This design was run with a modified .lib file in place of the original IHP SG13G2 PDK's. Gate delays, capacitances and power were changed (see the excerpt below), so these are not the results of the original IHP SG13G2. The PDK's .lef, .gds and wire RC files are unchanged.

[config.mk]
export PLATFORM = ihp-sg13g2
export DESIGN_NAME = tdm_transmit
export DESIGN_NICKNAME = d
export VERILOG_FILES = /design/src/rtl/tdm_transmit.sv
export SDC_FILE = /design/constraint.sdc
export NUM_CORES = 1
export LEC_CHECK = 0
export BUFFER_PORTS_ARGS = -buffer_cell sg13g2_buf_2
export CAP_MARGIN = 20
export CORE_UTILIZATION = 63
export CTS_CLUSTER_DIAMETER = 30
export DETAILED_ROUTE_END_ITERATION = 6
export GPL_ROUTABILITY_DRIVEN = 0
export LIB_FILES = /design/modified/sg13g2_stdcell_typ_1p20V_25C.lib
export PLACE_DENSITY = 0.86
export SETUP_SLACK_MARGIN = 0.15
export SYNTH_ARGS = -nofsm -noshare
export SYNTH_HDL_FRONTEND = slang
export SYNTH_SLANG_ARGS = --single-unit
[constraint.sdc]
create_clock -name clk_in -period 5 [get_ports clk_in]
set_clock_uncertainty 0.05 [all_clocks]
set_input_delay 0.25 -clock clk_in [delete_from_list [all_inputs] [get_ports clk_in]]
set_output_delay 0.25 -clock clk_in [all_outputs]
set_load 0.03 [all_outputs]
[src/rtl/tdm_transmit.sv]
// TDM serial audio transmitter: double-buffered parallel frames out as sck/ws/sd.
// Latency: a frame accepted before a load point is sent in the frame that load starts.
// Backpressure: audio_ready_out is low while the holding buffer is full; the stream never stalls.
// Optional build macro: TDM_TX_UNDERRUN_REPEAT_EN repeats the last loaded frame on underrun.
`timescale 1ns/1ps
module tdm_transmit #(
  parameter int BIT_WIDTH   = 24,
  parameter int SLOTS       = 4,
  parameter int SLOT_CYCLES = 32,
  parameter int CLK_DIV     = 4
) (
  input  logic                         clk_in,
  input  logic                         rst_in_n,
  input  logic [SLOTS*BIT_WIDTH-1:0]   audio_in,
  input  logic                         audio_valid_in,
  output logic                         audio_ready_out,
  output logic                         sck_out,
  output logic                         ws_out,
  output logic                         sd_out,
  output logic                         frame_start_out,
  output logic                         underrun_out
);

  localparam int FW   = SLOTS * BIT_WIDTH;
  localparam int PMAX = SLOTS * SLOT_CYCLES;
  localparam int PW   = $clog2(PMAX + 1);
  localparam int BW   = $clog2(SLOT_CYCLES + 1);
  localparam int DW   = $clog2(CLK_DIV + 1);

  localparam logic [PW-1:0] P_LAST = PW'(PMAX);
  localparam logic [BW-1:0] B_LAST = BW'(SLOT_CYCLES - 1);
  localparam logic [BW-1:0] B_DATA = BW'(BIT_WIDTH);
  localparam logic [DW-1:0] D_LAST = DW'(CLK_DIV - 1);

  logic [DW-1:0] div_cnt;
  logic          sck_q;
  logic          started;
  logic [PW-1:0] p_cnt;
  logic [BW-1:0] b_cnt;
  logic [FW-1:0] ser;
  logic [FW-1:0] hold_dat;
  logic          hold_full;
  logic [FW-1:0] hold_ser;
  logic [FW-1:0] under_ser;
  logic          ws_q;
  logic          sd_q;
  logic          fs_q;
  logic          ur_q;
  logic          div_wrap;
  logic          period_start;
  logic          load;
  logic          accept;

  assign div_wrap     = (div_cnt == D_LAST);
  // A period begins on the sck falling edge, or on the very first clock after reset.
  assign period_start = !started || (div_wrap && sck_q);
  assign load         = period_start && (p_cnt == '0);
  assign accept       = audio_valid_in && !hold_full;

  // Reorder the holding frame so slot 0 MSB sits at the top of the shifter.
  always_comb begin
    hold_ser = '0;
    for (int s = 0; s < SLOTS; s++) begin
      hold_ser[(SLOTS-s)*BIT_WIDTH-1 -: BIT_WIDTH] = hold_dat[s*BIT_WIDTH +: BIT_WIDTH];
    end
  end

`ifdef TDM_TX_UNDERRUN_REPEAT_EN
  logic [FW-1:0] last_ser;

  // Remember the last frame that was genuinely loaded from the holding buffer.
  always_ff @(posedge clk_in or negedge rst_in_n) begin
    if (!rst_in_n)              last_ser <= '0;
    else if (load && hold_full) last_ser <= hold_ser;
  end

  assign under_ser = last_ser;
`else
  assign under_ser = '0;
`endif

  // Clock divider: sck low for CLK_DIV clocks, then high for CLK_DIV clocks.
  always_ff @(posedge clk_in or negedge rst_in_n) begin
    if (!rst_in_n) begin
      div_cnt <= '0;
      sck_q   <= 1'b0;
      started <= 1'b0;
    end else begin
      started <= 1'b1;
      if (div_wrap) begin
        div_cnt <= '0;
        sck_q   <= ~sck_q;
      end else begin
        div_cnt <= div_cnt + 1'b1;
      end
    end
  end

  // Period sequencer and serializer; outputs change only at period starts.
  always_ff @(posedge clk_in or negedge rst_in_n) begin
    if (!rst_in_n) begin
      p_cnt <= '0;
      b_cnt <= '0;
      ser   <= '0;
      ws_q  <= 1'b0;
      sd_q  <= 1'b0;
    end else if (period_start) begin
      if (p_cnt == '0) begin
        ws_q  <= 1'b1;
        sd_q  <= 1'b0;
        b_cnt <= '0;
        p_cnt <= p_cnt + 1'b1;
        ser   <= hold_full ? hold_ser : under_ser;
      end else begin
        ws_q <= 1'b0;
        // Padding periods leave the shifter alone so the next slot starts at its MSB.
        if (b_cnt < B_DATA) begin
          sd_q <= ser[FW-1];
          ser  <= ser << 1;
        end else begin
          sd_q <= 1'b0;
        end
        b_cnt <= (b_cnt == B_LAST) ? '0 : b_cnt + 1'b1;
        p_cnt <= (p_cnt == P_LAST) ? '0 : p_cnt + 1'b1;
      end
    end
  end

  // Holding buffer: a load sees the pre-accept state, so a same-cycle accept survives an underrun.
  always_ff @(posedge clk_in or negedge rst_in_n) begin
    if (!rst_in_n) begin
      hold_full <= 1'b0;
      hold_dat  <= '0;
    end else if (load && hold_full) begin
      hold_full <= 1'b0;
    end else if (accept) begin
      hold_full <= 1'b1;
      hold_dat  <= audio_in;
    end
  end

  // One-cycle status pulses aligned with the ws update.
  always_ff @(posedge clk_in or negedge rst_in_n) begin
    if (!rst_in_n) begin
      fs_q <= 1'b0;
      ur_q <= 1'b0;
    end else begin
      fs_q <= load;
      ur_q <= load && !hold_full;
    end
  end

  assign audio_ready_out = !hold_full;
  assign sck_out         = sck_q;
  assign ws_out          = ws_q;
  assign sd_out          = sd_q;
  assign frame_start_out = fs_q;
  assign underrun_out    = ur_q;

endmodule
[ihp-sg13g2_excerpts/config.mk]
# Some lines of ihp-sg13g2/config.mk
# The design's config.mk overrides what is set with ?=.
export DONT_USE_CELLS += \
sg13g2_lgcp_1 \
sg13g2_sighold \
sg13g2_slgcp_1 \
sg13g2_dfrbp_2
export IO_PLACER_V ?= Metal2
export IO_PLACER_H ?= Metal3
export MIN_ROUTING_LAYER    ?= Metal2
export MAX_ROUTING_LAYER    ?= Metal5
[ihp-sg13g2_excerpts/tech.lef]
# Some lines of ihp-sg13g2/lef/sg13g2_tech.lef
LAYER Metal1
  TYPE ROUTING ;
  DIRECTION HORIZONTAL ;
  PITCH 0.42 ;
  WIDTH 0.16 ;
END Metal1
LAYER Metal2
  TYPE ROUTING ;
  DIRECTION VERTICAL ;
  PITCH 0.48 ;
  WIDTH 0.20 ;
END Metal2
LAYER Metal3
  TYPE ROUTING ;
  DIRECTION HORIZONTAL ;
  PITCH 0.42 ;
  WIDTH 0.20 ;
END Metal3
LAYER Metal4
  TYPE ROUTING ;
  DIRECTION VERTICAL ;
  PITCH 0.48 ;
  WIDTH 0.20 ;
END Metal4
LAYER Metal5
  TYPE ROUTING ;
  DIRECTION HORIZONTAL ;
  PITCH 0.42 ;
  WIDTH 0.20 ;
END Metal5
# Some lines of ihp-sg13g2/lef/sg13g2_stdcell.lef
SITE CoreSite
  CLASS CORE ;
  SIZE 0.48 BY 3.78 ;
END CoreSite
[ihp-sg13g2_excerpts/setRC.tcl]
# Some lines of ihp-sg13g2/setRC.tcl
# kohm/um and pF/um, for estimates until the routed wires are extracted.
set_layer_rc -layer Metal2 -resistance 2.53519E-03 -capacitance 1.69121E-04
set_layer_rc -layer Metal3 -resistance 1.54329E-03 -capacitance 1.82832E-04
set_layer_rc -layer Metal4 -resistance 6.31424E-04 -capacitance 1.66454E-04
set_layer_rc -layer Metal5 -resistance 6.84051E-04 -capacitance 8.57431E-05
set_wire_rc -signal -resistance 2.07259E-03 -capacitance 1.73072E-04
set_wire_rc -clock -resistance 2.48603E-03 -capacitance 1.44812E-04
[ihp-sg13g2_excerpts/modified/cells.lib]
/* modified .lib (not the original values) */
/* Excerpt of the modified library that the flow read. It holds, for a selection of cell families,
   the type with the most instances after synthesis of the first run. Some cells of the worst setup
   path after layout of the first run are included. Delay tables are given for some arcs of that
   path, cut to the rows and columns near its slews and loads. Of an arc's conditions, only those
   that set its delay on the path are kept. The other tables are samples, cut to their first index
   points. Everything else is left out. */
/* /design/modified/sg13g2_stdcell_typ_1p20V_25C.lib (modified) */
library (sg13g2_stdcell_typ_1p20V_25C) {
  delay_model : table_lookup;
  capacitive_load_unit (1,pf);
  leakage_power_unit : "1pW";
  time_unit : "1ns";
  voltage_unit : "1V";
  nom_voltage : 1.2;
  power_lut_template (POWER_7x7ds1) {
    variable_1 : input_transition_time;
    variable_2 : total_output_net_capacitance;
  }
  lu_table_template (TIMING_DELAY_7x7ds1) {
    variable_1 : input_net_transition;
    variable_2 : total_output_net_capacitance;
  }
  power_lut_template (passive_POWER_7x1ds1) {
    variable_1 : input_transition_time;
  }
  cell (sg13g2_a21oi_1) {
    area : 9.072;
    cell_leakage_power : 43.5013;
    pin (Y) {
      direction : "output";
      function : "!((A1*A2)+B1)";
      timing () {
        related_pin : "A1";
        timing_sense : negative_unate;
        timing_type : combinational;
        cell_rise (TIMING_DELAY_7x7ds1) {
          index_1 ("0.0186, 0.0966");
          index_2 ("0.001, 0.0234, 0.039");
          values ( \
            "0.0830311, 0.316304, 0.475663", \
            "0.128587, 0.373757, 0.533866" \
          );
        }
      }
    }
    pin (A1) {
      direction : "input";
      capacitance : 0.00343587;
    }
    pin (A2) {
      direction : "input";
      capacitance : 0.00347642;
    }
    pin (B1) {
      direction : "input";
      capacitance : 0.00328125;
    }
  }
  cell (sg13g2_and2_1) {
    area : 9.072;
    cell_leakage_power : 52.2918;
    pin (X) {
      direction : "output";
      function : "(A*B)";
      timing () {
        related_pin : "A";
        timing_sense : positive_unate;
        timing_type : combinational;
        cell_rise (TIMING_DELAY_7x7ds1) {
          index_1 ("0.0186, 0.0966");
          index_2 ("0.001, 0.0234, 0.039");
          values ( \
            "0.123976, 0.252603, 0.334328", \
            "0.184171, 0.314618, 0.396201" \
          );
        }
      }
    }
    pin (A) {
      direction : "input";
      capacitance : 0.00256799;
    }
    pin (B) {
      direction : "input";
      capacitance : 0.00256148;
    }
  }
  cell (sg13g2_buf_1) {
    area : 7.2576;
    cell_leakage_power : 73.9124;
    pin (X) {
      direction : "output";
      function : "A";
      timing () {
        related_pin : "A";
        timing_sense : positive_unate;
        timing_type : combinational;
        cell_rise (TIMING_DELAY_7x7ds1) {
          index_1 ("0.174, 0.3294, 0.6408, 1.263");
          index_2 ("0.039, 0.0648");
          values ( \
            "0.272216, 0.363574", \
            "0.312656, 0.403602", \
            "0.370989, 0.461819", \
            "0.454918, 0.545023" \
          );
        }
      }
    }
    pin (A) {
      direction : "input";
      capacitance : 0.00296504;
    }
  }
  cell (sg13g2_dfrbpq_1) {
    area : 48.9888;
    cell_leakage_power : 326.73;
    pin (Q) {
      direction : "output";
      function : "IQ";
      timing () {
        related_pin : "CLK";
        timing_sense : non_unate;
        timing_type : rising_edge;
        cell_rise (TIMING_DELAY_7x7ds1) {
          index_1 ("0.0186, 0.0966, 0.174");
          index_2 ("0.0234, 0.039, 0.0648");
          values ( \
            "0.285807, 0.341685, 0.434397", \
            "0.335016, 0.391043, 0.483293", \
            "0.367973, 0.423986, 0.516222" \
          );
        }
      }
    }
    pin (CLK) {
      direction : "input";
      capacitance : 0.00390525;
      internal_power () {
        rise_power (passive_POWER_7x1ds1) {
          index_1 ("0.0186, 0.0966");
          values ( \
            "0.0111573, 0.0107671" \
          );
        }
      }
    }
    pin (D) {
      direction : "input";
      capacitance : 0.00200166;
    }
    pin (RESET_B) {
      direction : "input";
      capacitance : 0.00717219;
    }
    ff (IQ,IQN) {
      clear : "RESET_B'";
      clocked_on : "CLK";
      next_state : "D";
    }
  }
  cell (sg13g2_inv_1) {
    area : 5.4432;
    cell_leakage_power : 23.9412;
    pin (Y) {
      direction : "output";
      function : "!(A)";
      timing () {
        related_pin : "A";
        timing_sense : negative_unate;
        timing_type : combinational;
        cell_rise (TIMING_DELAY_7x7ds1) {
          index_1 ("0.0186, 0.0966, 0.174");
          index_2 ("0.001, 0.0234");
          values ( \
            "0.0396899, 0.163851", \
            "0.0768785, 0.245841", \
            "0.0954564, 0.310788" \
          );
        }
      }
    }
    pin (A) {
      direction : "input";
      capacitance : 0.00289612;
    }
  }
  cell (sg13g2_mux2_1) {
    area : 18.144;
    cell_leakage_power : 118.243;
    pin (X) {
      direction : "output";
      function : "(!S*A0)+(S*A1)";
      timing () {
        related_pin : "S";
        timing_sense : negative_unate;
        timing_type : combinational;
        when : "(A0 * !A1)";
        cell_fall (TIMING_DELAY_7x7ds1) {
          index_1 ("0.3294, 0.6408, 1.263");
          index_2 ("0.001, 0.0234, 0.039");
          values ( \
            "0.232733, 0.301354, 0.339103", \
            "0.279154, 0.347799, 0.385648", \
            "0.343448, 0.412839, 0.450648" \
          );
        }
      }
      internal_power () {
        related_pin : "S";
        rise_power (POWER_7x7ds1) {
          index_1 ("0.0186, 0.0966, 0.174");
          index_2 ("0.001, 0.0234");
          values ( \
            "0.00916754, 0.00955194", \
            "0.00907528, 0.0094402", \
            "0.00904377, 0.00933718" \
          );
        }
      }
    }
    pin (A0) {
      direction : "input";
      capacitance : 0.0035313;
    }
    pin (A1) {
      direction : "input";
      capacitance : 0.00366345;
    }
    pin (S) {
      direction : "input";
      capacitance : 0.00641389;
    }
  }
  cell (sg13g2_nand2_1) {
    area : 7.2576;
    cell_leakage_power : 38.9979;
    pin (Y) {
      direction : "output";
      function : "!(A*B)";
      timing () {
        related_pin : "A";
        timing_sense : negative_unate;
        timing_type : combinational;
        cell_rise (TIMING_DELAY_7x7ds1) {
          index_1 ("0.0186, 0.0966, 0.174");
          index_2 ("0.001, 0.0234");
          values ( \
            "0.0243083, 0.0929405", \
            "0.046765, 0.138579", \
            "0.0579719, 0.17474" \
          );
        }
      }
    }
    pin (A) {
      direction : "input";
      capacitance : 0.00323224;
    }
    pin (B) {
      direction : "input";
      capacitance : 0.00333549;
    }
  }
  cell (sg13g2_nor2_2) {
    area : 10.8864;
    pin (Y) {
      direction : "output";
      function : "!(A+B)";
      timing () {
        related_pin : "B";
        timing_sense : negative_unate;
        timing_type : combinational;
        cell_fall (TIMING_DELAY_7x7ds1) {
          index_1 ("0.174, 0.3294");
          index_2 ("0.039, 0.0648");
          values ( \
            "0.256122, 0.326455", \
            "0.341266, 0.434042" \
          );
        }
      }
    }
    pin (A) {
      direction : "input";
      capacitance : 0.00615152;
    }
    pin (B) {
      direction : "input";
      capacitance : 0.00594058;
    }
  }
  cell (sg13g2_nor2b_1) {
    area : 9.072;
    cell_leakage_power : 59.9187;
    pin (Y) {
      direction : "output";
      function : "!(A+!B_N)";
    }
    pin (A) {
      direction : "input";
      capacitance : 0.00309889;
    }
    pin (B_N) {
      direction : "input";
      capacitance : 0.00240189;
    }
  }
  cell (sg13g2_o21ai_1) {
    area : 9.072;
    cell_leakage_power : 53.1888;
    pin (Y) {
      direction : "output";
      function : "!((A1+A2)*B1)";
      timing () {
        related_pin : "A1";
        timing_sense : negative_unate;
        timing_type : combinational;
        cell_rise (TIMING_DELAY_7x7ds1) {
          index_1 ("0.174, 0.3294, 0.6408");
          index_2 ("0.039, 0.0648, 0.108");
          values ( \
            "0.501503, 0.728695, 1.10824", \
            "0.572276, 0.802003, 1.18225", \
            "0.698529, 0.943493, 1.33178" \
          );
        }
      }
      internal_power () {
        related_pin : "B1";
        rise_power (POWER_7x7ds1) {
          index_1 ("0.0186, 0.0966, 0.174");
          index_2 ("0.001, 0.0234, 0.039");
          values ( \
            "0.00153626, 0.00200214, 0.00199522", \
            "0.00139714, 0.00178803, 0.00182338", \
            "0.00153165, 0.00165681, 0.0017805" \
          );
        }
      }
    }
    pin (A1) {
      direction : "input";
      capacitance : 0.00337155;
    }
    pin (A2) {
      direction : "input";
      capacitance : 0.0033406;
    }
    pin (B1) {
      direction : "input";
      capacitance : 0.00320963;
    }
  }
  cell (sg13g2_or4_1) {
    area : 14.5152;
    cell_leakage_power : 98.0461;
    pin (X) {
      direction : "output";
      function : "(A+B+C+D)";
      timing () {
        related_pin : "C";
        timing_sense : positive_unate;
        timing_type : combinational;
        cell_rise (TIMING_DELAY_7x7ds1) {
          index_1 ("0.0966, 0.174");
          index_2 ("0.001, 0.0234, 0.039, 0.0648");
          values ( \
            "0.15107, 0.250634, 0.314855, 0.420417", \
            "0.189561, 0.290998, 0.355121, 0.460642" \
          );
        }
      }
    }
    pin (A) {
      direction : "input";
      capacitance : 0.00375238;
    }
    pin (B) {
      direction : "input";
      capacitance : 0.00362087;
    }
    pin (C) {
      direction : "input";
      capacitance : 0.00357337;
    }
    pin (D) {
      direction : "input";
      capacitance : 0.00345432;
    }
  }
  cell (sg13g2_tiehi) {
    area : 7.2576;
    cell_leakage_power : 44.1302;
    pin (L_HI) {
      direction : "output";
      function : "1";
    }
  }
  cell (sg13g2_xnor2_1) {
    area : 14.5152;
    cell_leakage_power : 124.651;
    pin (Y) {
      direction : "output";
      function : "!(A^B)";
      timing () {
        related_pin : "A";
        timing_sense : non_unate;
        timing_type : combinational;
        cell_rise (TIMING_DELAY_7x7ds1) {
          index_1 ("0.0186, 0.0966, 0.174");
          index_2 ("0.001, 0.0234, 0.039");
          values ( \
            "0.107704, 0.369102, 0.547167", \
            "0.162237, 0.432794, 0.61158", \
            "0.196113, 0.487807, 0.668137" \
          );
        }
      }
    }
    pin (A) {
      direction : "input";
      capacitance : 0.0081516;
    }
    pin (B) {
      direction : "input";
      capacitance : 0.00737805;
    }
  }
}
Results with the modified .lib:
======== Yosys cells after proc, flatten, opt, wreduce, memory -nomap -nowiden ========
Cells that the tools add are included.
storage, ports and cells
  bits in registers ....................... 216
  latch bits .............................. 0
  bits in writable memories ............... 0
  bits in read-only memories .............. 0
  input port bits ......................... 99
  output and inout bits ................... 6
  logic and storage cells ................. 47
  memories kept ........................... 0
cells by class
  add/sub/neg operators ................... 3
  multiply operators ...................... 0
  divide/modulo/power cells ............... 0
  magnitude comparators ................... 1
  equality and inequality tests ........... 3
  shifts and indexed selects .............. 0
  multiplexer cells ....................... 13
  bitwise operators ....................... 2
  reductions and logical operators ........ 13
operators with widths
  kind                                                                          count
  96-bit 2-to-1 mux                                                             3
  8-bit 2-to-1 mux                                                              2
  6-bit 2-to-1 mux                                                              2
  8-bit by 1-bit adder with 8-bit output, second input constant                 1
  8-bit equality test, second input constant                                    1
  8-bit zero test                                                               1
  6-bit by 1-bit adder with 6-bit output, second input constant                 1
  6-bit by 5-bit equality test with 1-bit output, second input constant         1
  6-bit by 5-bit less-than comparator with 1-bit output, second input constant  1
  1-bit logical AND                                                             5
  1-bit 2-to-1 mux                                                              5
  2-bit AND reduction                                                           2
  2-bit nonzero test                                                            2
  3-bit by 1-bit adder with 3-bit output, second input constant                 1
  3-bit by 2-bit equality test with 1-bit output, second input constant         1
  3-bit 2-to-1 mux                                                              1
  1-bit zero test                                                               2
  1-bit NOT                                                                     2
  1-bit logical OR                                                              1

======== Depth between registers and ports, before layout ========
Gate-level depths: netlist of the first run.
  depth after elaboration ................. 7
  depth in mapped cells ................... 8
  mapped depth without buffers ............ 4

======== Worst setup path after synthesis of the first run ========
OpenSTA, ideal clock, no wires.
  path kind ............................... register to register
  start ................................... register sck_q, in the netlist sck_out
  end ..................................... register ser[13]
  setup time .............................. 154 ps
  data arrival time ....................... 1702 ps
  required time ........................... 4796 ps
  path slack .............................. 3094 ps
  cell stages (with the launch flop) ...... 9
  buffers on the path ..................... 4
  clock period less this slack ............ 1906 ps
  cell sequence ........................... dfrbpq_1 -> nor2b_1 -> a21o_1 -> buf_1 -> o21ai_1 -> buf_2 -> buf_8 -> buf_8 -> mux2_1
between the ends
  cells in the longest elaborated chain, start to end .. 3
ends and longest elaborated chain
  what                                  RTL line  source
  start: declaration                    36        logic sck_q;
  start signal: assignment              92        sck_q <= ~sck_q;
  1-bit logical AND                     56        assign period_start = !started || (div_wrap && sck_q);
  1-bit logical OR                      56
  2-bit AND reduction (no source line)  n/a
  end signal: assignment                113       ser <= hold_full ? hold_ser : under_ser;
  end signal: assignment                119       ser <= ser << 1;
  end: declaration                      40        logic [FW-1:0] ser;
No other way between the ends.
A chain may end at the register's enable or synchronous reset.

======== Final worst setup path of the first run ========
  start ................................... register p_cnt[2]
  end ..................................... register ser[31]
between the ends
  cells in the longest elaborated chain, start to end .. 3
  elaborated cells on any way between the ends .. 4
  those cells by class .................... mux: 1; reduce/logical: 3
ends and longest elaborated chain
  what                                  RTL line  source
  start: declaration                    38        logic [PW-1:0] p_cnt;
  start signal: assignment              112       p_cnt <= p_cnt + 1'b1;
  start signal: assignment              124       p_cnt <= (p_cnt == P_LAST) ? '0 : p_cnt + 1'b1;
  8-bit zero test (*)                   108       if (p_cnt == '0) begin
  2-bit nonzero test (no source line)   n/a
  2-bit AND reduction (no source line)  n/a
Mark *: on every way between the ends. The rest lies on a longest branch, timed or not.

======== Cells and area after synthesis of the first run, for the excerpt's cell types ========
instances and area
  cell                           count  area (um^2)
  dfrbpq_1                       216    10581.6
  o21ai_1                        198    1796.3
  mux2_1                         193    3501.8
  nand2_1                        102    740.3
  buf_1                          56     406.4
  inv_1                          7      38.1
  xnor2_1                        6      87.1
  a21oi_1                        5      45.4
  or4_1                          4      58.1
  and2_1                         3      27.2
  nor2b_1                        3      27.2
  nor2_2                         1      10.9
  tiehi                          1      7.3
  types not in the excerpt (14)  46     542.5
  total                          841    17870.0

======== Cell delays on the worst setup path of the routed design of the first run ========
With extracted wires. A load is pins plus wire; the timer also models wire resistance, so a delay can differ from the table's value at that load.
launch
  path kind ............................... register to register
  clock arrival at the launching flip-flop .. 0.4696 ns
arc by arc
  cell      arc       edge in and out  input wire delay (ns)  slew at the input (ns)  load capacitance (pF)  cell delay (ns)  output arrival (ns)
  dfrbpq_1  CLK -> Q  rise -> rise     0.0000                 0.0374                  0.0305                 0.3230           0.7926
  or4_1     C -> X    rise -> rise     0.0002                 0.1667                  0.0372                 0.3436           1.1364
  nor2_2    B -> Y    rise -> fall     0.0002                 0.2324                  0.0436                 0.3018           1.4383
  o21ai_1   A1 -> Y   fall -> rise     0.0007                 0.2098                  0.0473                 0.5906           2.0296
  buf_1     A -> X    rise -> rise     0.0006                 0.6223                  0.0423                 0.3790           2.4092
  buf_1     A -> X    rise -> rise     0.0006                 0.2282                  0.0572                 0.3499           2.7597
  buf_1     A -> X    rise -> rise     0.0004                 0.3016                  0.0632                 0.3902           3.1503
  mux2_1    S -> X    rise -> fall     0.0004                 0.3320                  0.0048                 0.2447           3.3954
end of the path
  data arrival time ....................... 3.3954 ns
  required time ........................... 5.2621 ns
  path slack .............................. 1.8666 ns

Results with the modified .lib:
==> impl_results.html, run 1 <==
<table>
<tr><th>Metric</th><th>Value</th></tr>
<tr><th colspan="2">Final layout</th></tr>
<tr><td>Fin util</td><td>84.9%</td></tr>
<tr><td>Final non-filler cell total</td><td>1,196</td></tr>
<tr><td>Number of diodes</td><td>0</td></tr>
<tr><td>Nets</td><td>1,258</td></tr>
<tr><td>Fraction of layout instances using a drive strength above 1</td><td>17.3%</td></tr>
<tr><td>Fill cell total of the finished layout</td><td>747</td></tr>
<tr><td>P&amp;R area growth vs syn</td><td>32.7%</td></tr>
<tr><th colspan="2">Worst setup path</th></tr>
<tr><td>Worst reg2reg path depth</td><td>7</td></tr>
<tr><td>Cell repeated most along the worst path</td><td>buf_1</td></tr>
<tr><td>Startpoint of the worst-slack reg-to-reg timing path</td><td>p_cnt[2]</td></tr>
<tr><td>Critical path data required time</td><td>5.26 ns</td></tr>
<tr><td>Worst path cell trace</td><td>or4_1 -&gt; nor2_2 -&gt; o21ai_1 -&gt; buf_1 -&gt; buf_1 -&gt; buf_1 -&gt; mux2_1</td></tr>
<tr><td>Slack of the worst reg-to-reg path</td><td>1.87 ns</td></tr>
<tr><td>Kind of start point of the critical path</td><td>flip-flop</td></tr>
<tr><td>Critical R2R Capture</td><td>ser[31]</td></tr>
<tr><td>Endpoint type of the worst setup path</td><td>flip-flop</td></tr>
<tr><td>Largest incremental delay on the critical path</td><td>0.59 ns</td></tr>
<tr><td>Destination of the critical timing path</td><td>ser[31]</td></tr>
<tr><td>Maximum fanout encountered on the critical timing path</td><td>8</td></tr>
<tr><td>Cell with the largest stage delay on the worst path</td><td>o21ai_1</td></tr>
<tr><td>Path type of the worst setup path</td><td>reg -&gt; reg</td></tr>
<tr><td>Setup crit start</td><td>p_cnt[2]</td></tr>
<tr><td>WP data arrival</td><td>3.40 ns</td></tr>
<tr><th colspan="2">Route</th></tr>
<tr><td>Total Routed Length</td><td>36,400 um</td></tr>
<tr><td>Routed vias</td><td>7,762</td></tr>
<tr><td>Pre-antenna DRT Iters</td><td>5</td></tr>
<tr><td>Post-route ant nets</td><td>0</td></tr>
<tr><td>Wire length per cell after detailed routing</td><td>30.4 um</td></tr>
<tr><td>Starting DRC count in detailed routing</td><td>566</td></tr>
<tr><td>Detailed-route DRC error count</td><td>0</td></tr>
<tr><td>Average vias per placed instance</td><td>6.49</td></tr>
<tr><th colspan="2">Worst hold path</th></tr>
<tr><td>Worst min path class</td><td>in -&gt; async</td></tr>
<tr><th colspan="2">Clock tree</th></tr>
<tr><td>Clock Path Buffers</td><td>3</td></tr>
<tr><td>CTS sink count</td><td>216</td></tr>
<tr><td>TritonCTS clock tree</td><td>done</td></tr>
<tr><td>Clk Latency, worst-skew pair</td><td>0.47 ns</td></tr>
<tr><td>H-tree depth reported by CTS</td><td>3</td></tr>
<tr><td>Root Driver</td><td>buf_8</td></tr>
<tr><td>Number of buffers inserted during clock tree synthesis</td><td>57</td></tr>
<tr><td>Post-cts repair resize count</td><td>0</td></tr>
<tr><td>Clock Pin Slew Worst Setup and Hold Paths</td><td>0.04 ns</td></tr>
<tr><th colspan="2">Placed design</th></tr>
<tr><td>IO Port Bufs</td><td>104</td></tr>
<tr><td>Cell Count Post-Placement</td><td>1,004</td></tr>
<tr><td>Setup slack at placement</td><td>2.07 ns</td></tr>
<tr><td>Post-detail-place hpwl</td><td>20,800 um</td></tr>
<tr><th colspan="2">Global route</th></tr>
<tr><td>Antenna violations before repair</td><td>0</td></tr>
<tr><td>Maximum number of pins on one net before global-route repair</td><td>9</td></tr>
<tr><td>Aggregate global-route resource usage</td><td>11.7%</td></tr>
<tr><td>Number of global-route vias before repair</td><td>7,882</td></tr>
<tr><td>Congestion Overflow GR</td><td>0</td></tr>
<tr><td>Wire length of the first global-routing pass</td><td>56,700 um</td></tr>
<tr><th colspan="2">STA</th></tr>
<tr><td>Transition at the pin with the smallest max-transition slack</td><td>1.08 ns</td></tr>
<tr><td>Number of pins with negative max-slew slack in the final report</td><td>0</td></tr>
<tr><td>Final-report hold violation count</td><td>0</td></tr>
<tr><td>Final setup TNS</td><td>0 ns</td></tr>
<tr><td>Slack of the critical path</td><td>1.87 ns</td></tr>
<tr><td>Number of max-fanout violations in the final report</td><td>0</td></tr>
<tr><td>Maximum achievable frequency</td><td>0.319 GHz</td></tr>
<tr><td>Slew HR</td><td>57.1%</td></tr>
<tr><td>Unrepaired setup endpoints after global routing</td><td>false</td></tr>
<tr><td>Final cycle utilization of the critical path</td><td>62.7%</td></tr>
<tr><td>Final Setup Violations</td><td>0</td></tr>
<tr><td>Shortest clock period the worst path allows after layout</td><td>3.13 ns</td></tr>
<tr><th colspan="2">Synth</th></tr>
<tr><td>Avg Cell Area, Syn</td><td>21.2 sq um</td></tr>
<tr><td>Top post-synthesis cells by count</td><td>dfrbpq_1 (216), o21ai_1 (198), mux2_1 (193), nand2_1 (102), buf_1 (56)</td></tr>
<tr><td>Seq/Total Area, Yosys</td><td>59.2%</td></tr>
<tr><td>Summed instance area of the synthesized netlist</td><td>0.0179 sq mm</td></tr>
<tr><td>Top cell type by total area after synthesis</td><td>dfrbpq_1</td></tr>
<tr><td>Top cells by area in the synthesized netlist</td><td>dfrbpq_1 (59%), mux2_1 (20%), o21ai_1 (10%)</td></tr>
<tr><td>FF+latch count, synth</td><td>216</td></tr>
<tr><td>Number of unique standard cell types used by synthesis</td><td>27</td></tr>
<tr><td>Synthesized instance count</td><td>841</td></tr>
<tr><td>Most repeated cell in the gate-level netlist after synthesis</td><td>dfrbpq_1</td></tr>
<tr><td>Total of warnings raised by yosys</td><td>1</td></tr>
<tr><td>Proportion of netlist area held by the largest area contributor</td><td>59.2%</td></tr>
<tr><td>Main flop type after synthesis</td><td>dfrbpq_1</td></tr>
<tr><td>Net count after synthesis</td><td>940</td></tr>
<tr><th colspan="2">Run status</th></tr>
<tr><td>Outcome</td><td>complete, no violations</td></tr>
<tr><th colspan="2">Floorplanning</th></tr>
<tr><td>Initial cell density of the core</td><td>64.0%</td></tr>
<tr><td>Die width</td><td>203 um</td></tr>
<tr><td>Count of pins on the block boundary</td><td>105</td></tr>
<tr><td>Die area</td><td>0.0414 sq mm</td></tr>
<tr><td>Num tapcells</td><td>0</td></tr>
<tr><td>Height of the die</td><td>203 um</td></tr>
<tr><td>Area of the placeable core</td><td>0.0279 sq mm</td></tr>
<tr><td>Cell Rows</td><td>44</td></tr>
<tr><th colspan="2">Power and ir drop</th></tr>
<tr><td>Final Total Pwr</td><td>7.56 mW</td></tr>
<tr><td>Leakage dissipation</td><td>354 nW</td></tr>
<tr><td>Largest voltage drop on the vdd net</td><td>0.00347 V</td></tr>
<tr><td>Pwr/cell area</td><td>319 mW/mm^2</td></tr>
<tr><th colspan="2">Run</th></tr>
<tr><td>Max cap viols</td><td>0</td></tr>
</table>
flip-flops by register name, summed over array words and instances, names as in the netlist, 3 cells and up:
register / count
hold_dat: 96
b_cnt: 6
p_cnt: 8
ser: 96
div_cnt: 3
cells by family (layout without fill, tap and decap cells):
group | after synthesis | in the layout | share of synthesized area [%]
xor+xnor | 8 | 8 | 0.650
buf+inv | 78 | 433 | 3.66
mux | 193 | 193 | 19.6
simple gates | 137 | 137 | 6.19
other cells | 1 | 1 | 0.0406
flops | 216 | 216 | 59.2
compound gates | 208 | 208 | 10.7
final cells by class:
type | instances | area, sq um | share of cell area, %
clock inverters | 27 | 279 | 1.18
clock buffers | 69 | 2680 | 11.3
tie cells | 1 | 7.26 | 0.0306
multi-input cells | 546 | 6630 | 28.0
flip-flops and latches | 216 | 10600 | 44.6
repair buffers | 330 | 3490 | 14.7
inverters | 7 | 38.1 | 0.161
worst max-delay path, delay by kind of cell (launching register included):
kind,cells,cell delay (ns)
buffers and inverters,3,1.12
and+or+nand+nor,2,0.64
AOI/OAI and AO/OA,1,0.59
DFF,1,0.32
muxes,1,0.24
worst min path at each step:
stage | from | cells past startpoint | slack, ns | endpoint
floorplan | ser[95] | 2 | 0.31 | sd_out
global placement | hold_dat[23] | 1 | 0.33 | hold_dat[23]
detailed placement | ser[52] | 1 | 0.33 | ser[52]
CTS | rst_in_n | 1 | 0.09 | ser[59]
global route | rst_in_n | 1 | 0.08 | ser[65]
finish | rst_in_n | 1 | 0.10 | ser[65]
stage by stage:
stage | cell area (sq um) | hold WS [ns]
2_1_floorplan | 17900 | 0.307
6_report | 23700 | 0.102
4_1_cts | 23700 | 0.0862
5_1_grt | 23700 | 0.0773
3_3_place_gp | 19200 | 0.334
3_5_place_dp | 19200 | 0.335
placed cells by master, fill, tap and decap left out, drive strengths merged:
master,netlist,final
tiehi,1,1
and4,2,2
or2,1,1
a22oi,1,1
o21ai,198,198
dfrbpq,216,216
xnor2,6,6
a21o,4,4
inv,7,34
a21oi,5,5
nor2,3,3
xor2,2,2
nor4,2,2
nor3,3,3
nand4,4,4
mux2,193,193
nand3,7,7
nor2b,3,3
buf,71,303
dlygate4sd3,0,96
nand2,102,102
or4,4,4
nand2b,1,1
and3,2,2
and2,3,3
power breakdown:
| part | internal [mW] | switching, mW |
|---|---|---|
| combinational | 0.734 | 0.836 |
| sequential | 3.48 | 0.356 |
| clock | 1.27 | 0.887 |
layer usage:
| layer | global-route usage, % | routed length, um |
|---|---|---|
| Metal5 | 0 | 37 |
| Metal4 | 0.721 | 1660 |
| Metal3 | 15.3 | 13800 |
| Metal2 | 32.9 | 20900 |
what timing repair did:
item,in CTS,in global routing
hold buffers,96,0
setup buffers,0,0
endpoints found under the hold margin,96,0
No activity file was read; power rests on OpenSTA's default activity.
==> inputs of run 2 (changes only) <==
--- a/config.mk
+++ b/config.mk
@@ -7,12 +7,12 @@
 export LEC_CHECK = 0
 export BUFFER_PORTS_ARGS = -buffer_cell sg13g2_buf_2
 export CAP_MARGIN = 20
-export CORE_UTILIZATION = 63
+export CORE_UTILIZATION = 58
 export CTS_CLUSTER_DIAMETER = 30
 export DETAILED_ROUTE_END_ITERATION = 6
 export GPL_ROUTABILITY_DRIVEN = 0
 export LIB_FILES = /design/modified/sg13g2_stdcell_typ_1p20V_25C.lib
-export PLACE_DENSITY = 0.86
+export PLACE_DENSITY = 0.8
 export SETUP_SLACK_MARGIN = 0.15
 export SYNTH_ARGS = -nofsm -noshare
 export SYNTH_HDL_FRONTEND = slang
==> constraint.sdc (replaced) <==
create_clock -name clk_in -period 3.2 [get_ports clk_in]
set_clock_uncertainty 0.05 [all_clocks]
set_input_delay 0.16 -clock clk_in [delete_from_list [all_inputs] [get_ports clk_in]]
set_output_delay 0.16 -clock clk_in [all_outputs]
set_load 0.03 [all_outputs]
Results with the modified .lib:
==> run 2 against run 1 <==
Compared with the run above: utilization decreased by 6.1 points; via count is 5.3% lower; sequential share of layout area shrank 0.52 points; wire length fell by 8.7%; combinational power is 51% higher; critical path type unchanged; fmax is 17% higher; non-clock buffer count is 1 lower; largest power group unchanged; critical endpoint is now ser[22]; largest cell class unchanged.
==> impl_results.html, run 2 (synthesized netlist as in run 1, its figures left out) <==
<table>
<tr><th>Metric</th><th>Value</th></tr>
<tr><th colspan="2">STA</th></tr>
<tr><td>Number of max-fanout violations in the final report</td><td>0</td></tr>
<tr><td>Maximum achievable frequency</td><td>0.375 GHz</td></tr>
<tr><td>Slew HR</td><td>74.6%</td></tr>
<tr><td>Final-report hold violation count</td><td>0</td></tr>
<tr><td>Final setup TNS</td><td>0 ns</td></tr>
<tr><td>Unrepaired setup endpoints after global routing</td><td>false</td></tr>
<tr><td>Final Setup Violations</td><td>0</td></tr>
<tr><td>Transition at the pin with the smallest max-transition slack</td><td>0.637 ns</td></tr>
<tr><td>Number of pins with negative max-slew slack in the final report</td><td>0</td></tr>
<tr><td>Final cycle utilization of the critical path</td><td>83.4%</td></tr>
<tr><td>Shortest clock period the worst path allows after layout</td><td>2.67 ns</td></tr>
<tr><th colspan="2">Route</th></tr>
<tr><td>Wire length per cell after detailed routing</td><td>27.6 um</td></tr>
<tr><td>Pre-antenna DRT Iters</td><td>4</td></tr>
<tr><td>Total Routed Length</td><td>33,200 um</td></tr>
<tr><td>Routed vias</td><td>7,351</td></tr>
<tr><td>Metal2 layer wirelength in the final routing</td><td>18,900 um</td></tr>
<tr><td>Post-route ant nets</td><td>0</td></tr>
<tr><td>Average vias per placed instance</td><td>6.11</td></tr>
<tr><td>Sum of Metal4 wire segment lengths after detailed routing</td><td>1140 um</td></tr>
<tr><td>Metal3 routed WL</td><td>13,200 um</td></tr>
<tr><td>Detailed-route DRC error count</td><td>0</td></tr>
<tr><td>Starting DRC count in detailed routing</td><td>420</td></tr>
<tr><th colspan="2">Worst setup path</th></tr>
<tr><td>Slack of the worst reg-to-reg path</td><td>0.53 ns</td></tr>
<tr><td>Path type of the worst setup path</td><td>reg -&gt; reg</td></tr>
<tr><td>Startpoint of the worst-slack reg-to-reg timing path</td><td>p_cnt[3]</td></tr>
<tr><td>Critical path data required time</td><td>3.47 ns</td></tr>
<tr><td>Kind of start point of the critical path</td><td>flip-flop</td></tr>
<tr><td>Setup crit start</td><td>p_cnt[3]</td></tr>
<tr><td>Destination of the critical timing path</td><td>ser[22]</td></tr>
<tr><td>Endpoint type of the worst setup path</td><td>flip-flop</td></tr>
<tr><td>Critical R2R Capture</td><td>ser[22]</td></tr>
<tr><td>Maximum fanout encountered on the critical timing path</td><td>8</td></tr>
<tr><td>Worst reg2reg path depth</td><td>6</td></tr>
<tr><td>WP data arrival</td><td>2.94 ns</td></tr>
<tr><th colspan="2">Global route</th></tr>
<tr><td>Number of global-route vias before repair</td><td>7,517</td></tr>
<tr><td>Wire length of the first global-routing pass</td><td>51,900 um</td></tr>
<tr><td>Maximum number of pins on one net before global-route repair</td><td>9</td></tr>
<tr><td>Antenna violations before repair</td><td>0</td></tr>
<tr><td>Congestion Overflow GR</td><td>0</td></tr>
<tr><td>Aggregate global-route resource usage</td><td>9.93%</td></tr>
<tr><th colspan="2">Placed design</th></tr>
<tr><td>Post-detail-place hpwl</td><td>20,900 um</td></tr>
<tr><td>IO Port Bufs</td><td>104</td></tr>
<tr><td>Cell Count Post-Placement</td><td>1,002</td></tr>
<tr><th colspan="2">Floorplanning</th></tr>
<tr><td>Cell Rows</td><td>46</td></tr>
<tr><td>Num tapcells</td><td>0</td></tr>
<tr><td>Area of the placeable core</td><td>0.0305 sq mm</td></tr>
<tr><td>Height of the die</td><td>211 um</td></tr>
<tr><td>Die width</td><td>211 um</td></tr>
<tr><td>Die area</td><td>0.0443 sq mm</td></tr>
<tr><td>Count of pins on the block boundary</td><td>105</td></tr>
<tr><td>Initial cell density of the core</td><td>58.7%</td></tr>
<tr><th colspan="2">Run</th></tr>
<tr><td>Max cap viols</td><td>0</td></tr>
<tr><th colspan="2">Worst hold path</th></tr>
<tr><td>Hold path startpoint</td><td>audio_in[12]</td></tr>
<tr><td>Worst min path class</td><td>in -&gt; reg</td></tr>
<tr><th colspan="2">Final layout</th></tr>
<tr><td>Commonest non-fill, non-tap cells in the layout</td><td>dfrbpq_1 (216), o21ai_1 (198), mux2_1 (193), buf_2 (126), buf_1 (112)</td></tr>
<tr><td>P&amp;R area growth vs syn</td><td>34.2%</td></tr>
<tr><td>Number of diodes</td><td>0</td></tr>
<tr><td>Nets</td><td>1,260</td></tr>
<tr><td>Fraction of layout instances using a drive strength above 1</td><td>18.7%</td></tr>
<tr><td>Final non-filler cell total</td><td>1,203</td></tr>
<tr><td>Fill cell total of the finished layout</td><td>1,010</td></tr>
<tr><td>Most frequent standard cell in the layout excluding fill and tap cells</td><td>dfrbpq_1</td></tr>
<tr><td>Registers with the highest flip-flop counts</td><td>hold_dat: 96 flops, ser: 96 flops, p_cnt: 8 flops</td></tr>
<tr><th colspan="2">Clock tree</th></tr>
<tr><td>CTS sink count</td><td>216</td></tr>
<tr><td>H-tree depth reported by CTS</td><td>3</td></tr>
<tr><td>TritonCTS clock tree</td><td>done</td></tr>
<tr><td>Number of setup buffers added after CTS</td><td>0</td></tr>
<tr><td>Number of buffers inserted during clock tree synthesis</td><td>60</td></tr>
<tr><td>Clock Path Buffers</td><td>3</td></tr>
<tr><td>Clk Latency, worst-skew pair</td><td>0.48 ns</td></tr>
<tr><td>Clock Pin Slew Worst Setup and Hold Paths</td><td>0.04 ns</td></tr>
<tr><td>Root Driver</td><td>buf_8</td></tr>
<tr><th colspan="2">Run status</th></tr>
<tr><td>Outcome</td><td>complete, no violations</td></tr>
<tr><th colspan="2">Power and ir drop</th></tr>
<tr><td>Pwr/cell area</td><td>497 mW/mm^2</td></tr>
<tr><td>Leakage dissipation</td><td>452 nW</td></tr>
<tr><td>Largest voltage drop on the vdd net</td><td>0.00638 V</td></tr>
</table>
==> run 2: cell count changes in the layout (fill, tap and decap cells not counted), moves of 2 or more <==
| cell | delta |
|---|---|
| inv_8 | -2 |
| buf_1 | -12 |
| buf_4 | +2 |
| buf_2 | +11 |
| inv_4 | -2 |
| buf_16 | +6 |
| inv_2 | +4 |
==> run 2: worst max-delay path: stages (launching register included) <==
cell,delay [ns]
dfrbpq_1,0.33
or4_1,0.30
nor2_2,0.24
o21ai_1,0.58
buf_2,0.38
buf_1,0.37
mux2_1,0.26
==> run 2: how the worst min path moves through the flow <==
| stage | end | cells past startpoint |
|---|---|---|
| global route | hold_dat[21] | 3 |
| floorplan | b_cnt[0] | 0 |
| detailed placement | hold_dat[32] | 1 |
| finish | hold_dat[12] | 3 |
| global placement | ser[2] | 1 |
| CTS | hold_dat[34] | 4 |
==> run 2: per-layer routing <==
| layer | vias to the layer above | share of wire [%] | global-route usage, % |
|---|---|---|---|
| Metal4 | 2 | 3.4 | 0.489 |
| Metal1 | 3818 | - | - |
| Metal3 | 170 | 40 | 13.8 |
| Metal2 | 3361 | 57 | 27.1 |
| Metal5 | - | 0.0060 | 0 |
==> run 2: stage by stage <==
stage | power [mW] | hold slack, ns | setup WS [ns] | util [%] | cell area [sq um]
3_3_place_gp | 8.15 | 0.334 | 0.729 | 63.0 | 19200
5_1_grt | 12.4 | 0.306 | 0.375 | 78.7 | 24000
2_1_floorplan | 7.62 | 0.235 | 1.29 | - | 17900
6_report | 11.9 | 0.330 | 0.530 | 78.7 | 24000
4_1_cts | 11.9 | 0.295 | 0.617 | 78.7 | 24000
3_5_place_dp | 8.22 | 0.335 | 0.607 | 63.0 | 19200
==> run 2: repair_timing <==
item	CTS	global route
endpoints found under the hold margin	97	0
setup endpoints to repair	0	0
gates resized for setup	0	0
hold buffers	97	0
==> run 2: layout make-up <==
type | instances | area, sq um | share of cell area, %
flip-flops and latches | 216 | 10600 | 44.1
multi-input cells | 546 | 6630 | 27.6
repair buffers | 329 | 3510 | 14.6
clock buffers | 77 | 2970 | 12.4
clock inverters | 27 | 250 | 1.04
inverters | 7 | 38.1 | 0.159
tie cells | 1 | 7.26 | 0.0303
==> run 2: where the power goes <==
part           internal, mW  total (mW)  switching (mW)
clock                  2.17        3.59            1.41
sequential             5.44        5.97           0.534
combinational          1.14        2.37            1.22
